<file path="config.mk">
export PLATFORM = ihp-sg13g2
export DESIGN_NAME = conv_window_gen
export DESIGN_NICKNAME = d
export VERILOG_FILES = /design/src/rtl/conv_pkg.sv /design/src/rtl/conv_line_buffer.sv /design/src/rtl/conv_window_gen.sv
export SDC_FILE = /design/constraint.sdc
export NUM_CORES = 1
export LEC_CHECK = 0
export BUFFER_PORTS_ARGS = -buffer_cell sg13g2_buf_2
export CAP_MARGIN = 15
export CORE_MARGIN = 24
export CORE_UTILIZATION = 30
export DETAILED_ROUTE_END_ITERATION = 12
export SKIP_LAST_GASP = 1
export SYNTH_ARGS = -nofsm -noshare
export SYNTH_HDL_FRONTEND = slang
export SYNTH_SLANG_ARGS = --single-unit
</file>
<file path="constraint.sdc">
create_clock -name clk -period 2.97 [get_ports clk]
set_input_delay 0.1485 -clock clk [delete_from_list [all_inputs] [get_ports clk]]
set_output_delay 0.1485 -clock clk [all_outputs]
set_load 0.02 [all_outputs]
</file>
<file path="src/rtl/conv_pkg.sv">
// Shared types and helpers for the sliding-window generator.
// Holds the tap index, the legal-kernel check and the coordinate widths.
package conv_pkg;

  typedef enum logic {
    IDLE,
    RUN
  } state_e;

  function automatic int tap_idx(input int r, input int c, input int k);
    return r * k + c;
  endfunction

  function automatic bit kernel_legal(input int k);
    return (k == 1) || (k == 3) || (k == 5) || (k == 7);
  endfunction

  function automatic int coord_w(input int n);
    return (n > 1) ? $clog2(n) : 1;
  endfunction

endpackage

</file>
<file path="src/rtl/conv_line_buffer.sv">
// One-row delay line: the output is the value shifted in DEPTH
// accepted pixels earlier, i.e. the pixel directly above.
module conv_line_buffer
  import conv_pkg::*;
#(
  parameter int DEPTH = 16,
  parameter int DW    = 16
) (
  input  logic          clk,
  input  logic          en,
  input  logic [DW-1:0] din,
  output logic [DW-1:0] dout
);

  logic [DW-1:0] mem_q [DEPTH];
  logic [DW-1:0] mem_d [DEPTH];

  always_comb begin
    mem_d = mem_q;
    if (en) begin
      mem_d[0] = din;
      for (int i = 1; i < DEPTH; i++) begin
        mem_d[i] = mem_q[i-1];
      end
    end
  end

  // Contents are overwritten before they can reach a valid window.
  always_ff @(posedge clk) begin
    mem_q <= mem_d;
  end

  assign dout = mem_q[DEPTH-1];

endmodule

</file>
<file path="src/rtl/conv_window_gen.sv">
// KERNEL x KERNEL sliding-window generator over a raster pixel stream.
// Define CONV_WIN_POS_EN to add the win_x/win_y window coordinate outputs.
module conv_window_gen
  import conv_pkg::*;
#(
  parameter int CL_IN  = 8,
  parameter int KERNEL = 3,
  parameter int N      = 2,
  parameter int IMG_W  = 16,
  parameter int IMG_H  = 16
) (
  input  logic                             clk,
  input  logic                             rst,
  input  logic [CL_IN*N-1:0]               pix_in,
  input  logic                             pix_valid,
  input  logic                             sof,
  output logic [CL_IN*KERNEL*KERNEL*N-1:0] data2conv,
  output logic                             en_out,
  output logic                             frame_done,
  output logic                             sof_err
`ifdef CONV_WIN_POS_EN
  ,
  output logic [coord_w(IMG_W)-1:0]        win_x,
  output logic [coord_w(IMG_H)-1:0]        win_y
`endif
);

  localparam int KK = KERNEL * KERNEL;
  localparam int PW = CL_IN * N;
  localparam int WW = PW * KK;
  localparam int XW = coord_w(IMG_W);
  localparam int YW = coord_w(IMG_H);
  localparam logic [XW-1:0] X_LAST = XW'(IMG_W - 1);
  localparam logic [YW-1:0] Y_LAST = YW'(IMG_H - 1);

  if (!kernel_legal(KERNEL) || IMG_W < KERNEL || IMG_H < KERNEL) begin : g_bad_cfg
    $error("conv_window_gen: illegal KERNEL/IMG_W/IMG_H");
  end

  state_e          state_q, state_d;
  logic [XW-1:0]   x_q, x_d, cur_x;
  logic [YW-1:0]   y_q, y_d, cur_y;
  logic            en_q, en_d;
  logic            fd_q, fd_d;
  logic            serr_q, serr_d;
  logic [WW-1:0]   win_q, win_d;
  logic            restart, accept, win_ok, last;
  logic [PW-1:0]   lb_io [KERNEL];

  // lb_io[j] is the pixel j rows above the incoming one.
  assign lb_io[0] = pix_in;

  for (genvar j = 0; j < KERNEL - 1; j++) begin : g_lb
    conv_line_buffer #(
      .DEPTH(IMG_W),
      .DW   (PW)
    ) u_lb (
      .clk (clk),
      .en  (accept),
      .din (lb_io[j]),
      .dout(lb_io[j+1])
    );
  end

  always_comb begin
    restart = pix_valid & sof;
    accept  = pix_valid & (restart | (state_q == RUN));
    cur_x   = restart ? '0 : x_q;
    cur_y   = restart ? '0 : y_q;
    win_ok  = (int'(cur_x) >= KERNEL - 1) && (int'(cur_y) >= KERNEL - 1);
    last    = (cur_x == X_LAST) && (cur_y == Y_LAST);
    state_d = state_q;
    x_d     = x_q;
    y_d     = y_q;
    en_d    = 1'b0;
    fd_d    = 1'b0;
    serr_d  = 1'b0;
    win_d   = win_q;
    if (accept) begin
      serr_d  = restart && (state_q == RUN);
      en_d    = win_ok;
      fd_d    = last;
      state_d = last ? IDLE : RUN;
      if (cur_x == X_LAST) begin
        x_d = '0;
        y_d = (cur_y == Y_LAST) ? '0 : cur_y + YW'(1);
      end else begin
        x_d = cur_x + XW'(1);
        y_d = cur_y;
      end
      for (int ch = 0; ch < CL_IN; ch++) begin
        for (int r = 0; r < KERNEL; r++) begin
          for (int c = 0; c < KERNEL; c++) begin
            if (c < KERNEL - 1) begin
              win_d[(ch*KK + tap_idx(r, c, KERNEL))*N +: N] =
                win_q[(ch*KK + tap_idx(r, c + 1, KERNEL))*N +: N];
            end else begin
              win_d[(ch*KK + tap_idx(r, c, KERNEL))*N +: N] =
                lb_io[KERNEL-1-r][ch*N +: N];
            end
          end
        end
      end
    end
  end

  always_ff @(posedge clk) begin
    if (rst) begin
      state_q <= IDLE;
      x_q     <= '0;
      y_q     <= '0;
      en_q    <= 1'b0;
      fd_q    <= 1'b0;
      serr_q  <= 1'b0;
      win_q   <= '0;
    end else begin
      state_q <= state_d;
      x_q     <= x_d;
      y_q     <= y_d;
      en_q    <= en_d;
      fd_q    <= fd_d;
      serr_q  <= serr_d;
      win_q   <= win_d;
    end
  end

  assign data2conv  = win_q;
  assign en_out     = en_q;
  assign frame_done = fd_q;
  assign sof_err    = serr_q;

`ifdef CONV_WIN_POS_EN
  logic [XW-1:0] wx_q, wx_d;
  logic [YW-1:0] wy_q, wy_d;

  always_comb begin
    wx_d = wx_q;
    wy_d = wy_q;
    if (accept && win_ok) begin
      wx_d = cur_x;
      wy_d = cur_y;
    end
  end

  always_ff @(posedge clk) begin
    if (rst) begin
      wx_q <= '0;
      wy_q <= '0;
    end else begin
      wx_q <= wx_d;
      wy_q <= wy_d;
    end
  end

  assign win_x = wx_q;
  assign win_y = wy_q;
`endif

endmodule

</file>
==> out/metrics.cfg <==
[synth]
yosysSeqAreaShare=0.651
synth_top_area_cell=dfrbpq_1
syn_inst=1626
synth_area_mm2=0.0502
synthMuxAreaShare=0.238
yosys_warnings=1
synth_area_leaders=dfrbpq_1 (65%), mux2_1 (24%), buf_16 (7.0%)
synthSimpleGateAreaFrac=0.0317
yosys.area_share.xor_xnor=0
synth.distinct_cells=25
synth_comb_area_leader=multiplexers
synth_compound_area_frac=0.00260
post_synth.cell_area_avg_um2=30.9
synth_seq_cells=668
yosysTopAreaCellShare=0.651

[sta]
whs_ps=53.7
worstMarginPinSlew_ps=326
maxSlewViolCount=0
period_share=0.570
worst_slack_ps=1280
drv_fanout=1
period_needed_ps=1690
hold_viol=0
fin_skew_ps=9.07
fmax_ghz=0.590
relSlewSlack=0.870
fin_tns_setup_ps=0
setup_violations=0
grt_setup_unrepaired=false

[layout]
final_cell_area_mm2=0.0593
multi_input_area_mm2=0.0137
final_cell_mix=dfrbpq_1 (668), tiehi (668), mux2_1 (660)
drive_above_1_share=0.112
final_nets=2632
area_growth_pct=18.0
nFillCells=9910
seq_area_mm2=0.0327
antenna_cells=0

[worst_setup_path]
start_kind=flop
cp-end-kind=flop
critPathMaxFanout=8
path_buf_inv=6
cp_top_family=buffers and inverters
reg2regPathDepth=8
cp.arrival_ps=1910
crit_end=g_lb[0].u_lb.mem_q[86]$_DFFE_PP_
worstSetupPathType=flop to flop
r2r-start=state_q$_SDFFE_PP0P_
cp.depth=8
startpoint=state_q$_SDFFE_PP0P_
cpPeakStageDelay_ps=250
crit_path_top_delay_cell=buf_1
path_cells=o21ai_1 > buf_8 > buf_2 > buf_2 > buf_2 > buf_1 > buf_1 > mux2_1
critPathRequiredTime_ps=3180
cpMostUsedCell=buf_2
reg2reg_slack_ps=1280
crit-reg2reg-capture=g_lb[0].u_lb.mem_q[86]$_DFFE_PP_

[routing]
drc=0
via_per_inst=4.93
ant_nets=0
firstDrtPassIters=5
routed-via-count=12900
detail_route.iter0.violations=324
drt_wl_total_mm=62.5
wl_per_cell_um=23.8

[pwr]
p_int_uw=21900
clkPwrFrac=0.315
leakage_uw=7.07
power_frac_seq=0.612
p_per_area_mw_per_mm2=437
switching_power_uw=3940
ir_drop_uv=6210
switching_share=0.152
combPwrFrac=0.073

[place]
dp_hpwl_mm=46.0
pre_cts_slack_ps=1240
port-buffer-count=166
gp_congestion=0.510
placed_area_mm2=0.0539

[floorplanning]
die_w_um=457
initial_core_util=0.304
design.core.area_mm2=0.165
die_y_um=457
dieArea_mm2=0.209
nWellTaps=0
io_pins=167
fp-row-count=107

[status]
violations=max-fanout violations
status=finished with violations

[global_route]
grt_first_pass_wirelength_mm=99.6
grt_use_total=0.0392
overflow=0
grt_max_degree=17
antenna_found_initial=0
first_global_vias=14800

[cts]
cts.sink_count=668
clockRootBuffer=buf_16
postCtsResizedCells=0
cts_tree=built
clock_tree.buffer_depth=3
insertion_delay_ps=330
cts_buffers=101
h-tree-depth=4
clkTransAtPathRegs_ps=30
cts_setup_buffers=0

[job]
cap_violations=0

[hold_path]
holdCritPathClass=input port to flop

==> synthesized netlist by cell type (all sizes together) <==
cell and number:
a21o 1, a21oi 6, and2 146, and3 1, buf 99, dfrbpq 668, dlygate4sd2 4, inv 7
mux2 660, nand2 3, nand2b 1, nand3 2, nand3b 1, nand4 2, nor2 4, nor3 6
nor4 3, o21ai 7, or3 2, or4 2, tiehi 1
==> worst reg2reg max path, stage delays in order, from the launching register on <==
cell      delay (ps)
dfrbpq_1         210
o21ai_1          170
buf_8            150
buf_2            110
buf_2            130
buf_2            150
buf_1            210
buf_1            250
mux2_1           210
==> cell families after synthesis <==
| family | Yosys count |
|---|---|
| muxes | 660 |
| buffers and inverters | 110 |
| and+or+nand+nor | 173 |
| AOI/OAI and AO/OA | 14 |
| DFF | 668 |
| other | 1 |
==> layout make-up <==
class | count | share of cell area
flip-flops and latches | 668 | 0.552
clock buffers | 113 | 0.0865
tie cells | 668 | 0.0818
repair buffers | 319 | 0.0476
multi-input cells | 847 | 0.231
clock inverters | 1 | 0.000184
inverters | 7 | 0.000643
==> metrics by stage <==
step | util | power (uW) | instances
after detailed placement | 0.326 | 17900 | 2493
after floorplan | - | 17600 | 2293
final | 0.358 | 25900 | 2623
after global placement | 0.326 | 17800 | 2493
after global routing | 0.358 | 26800 | 2623
after CTS | 0.358 | 26100 | 2623
==> state kept, by name, summed over array words and instances (netlist names) <==
signal / flops
data2conv: 144
en_out: 1
frame_done: 1
g_lb.u_lb.dout: 32
g_lb.u_lb.mem_q: 480
sof_err: 1
state_q: 1
x_q: 4
y_q: 4
==> worst min-delay path by stage <==
stage | start | end | slack, ps | cells after the start
finish | pix_in[5] | g_lb[0].u_lb.mem_q[245]$_DFFE_PP_ | 50 | 2
global route | pix_in[5] | g_lb[0].u_lb.mem_q[245]$_DFFE_PP_ | 10 | 2
CTS | sof | sof_err$_SDFF_PP0_ | 6 | 3
detailed placement | g_lb[0].u_lb.mem_q[49]$_DFFE_PP_ | g_lb[0].u_lb.mem_q[33]$_DFFE_PP_ | 300 | 1
global placement | g_lb[0].u_lb.mem_q[23]$_DFFE_PP_ | g_lb[0].u_lb.dout[7]$_DFFE_PP_ | 300 | 1
floorplan | pix_in[0] | g_lb[0].u_lb.mem_q[240]$_DFFE_PP_ | 280 | 1
==> power groups by stage <==
| stage | combinational [uW] | sequential, uW | clock [uW] |
|---|---|---|---|
| after CTS | 1900 | 15900 | 8310 |
| after detailed placement | 1870 | 16000 | 0 |
| final | 1890 | 15800 | 8170 |
| after global placement | 1840 | 16000 | 0 |
| after global routing | 2100 | 16100 | 8640 |
| after floorplan | 1900 | 15700 | 0 |
==> repair_timing <==
item                                    in CTS  in global routing
endpoints found under the hold margin       17                  0
endpoints found under the setup margin       0                  0
hold buffers                                16                  0
==> metal layers <==
metal / wire length (um) / part of all wire / track usage
Metal2: 33000 / 0.53 / 0.0902
Metal3: 29300 / 0.47 / 0.0685
Metal4: 177 / 0.0028 / 0
Metal5: 0 / 0 / 0
(Power assumes the default switching activity.)
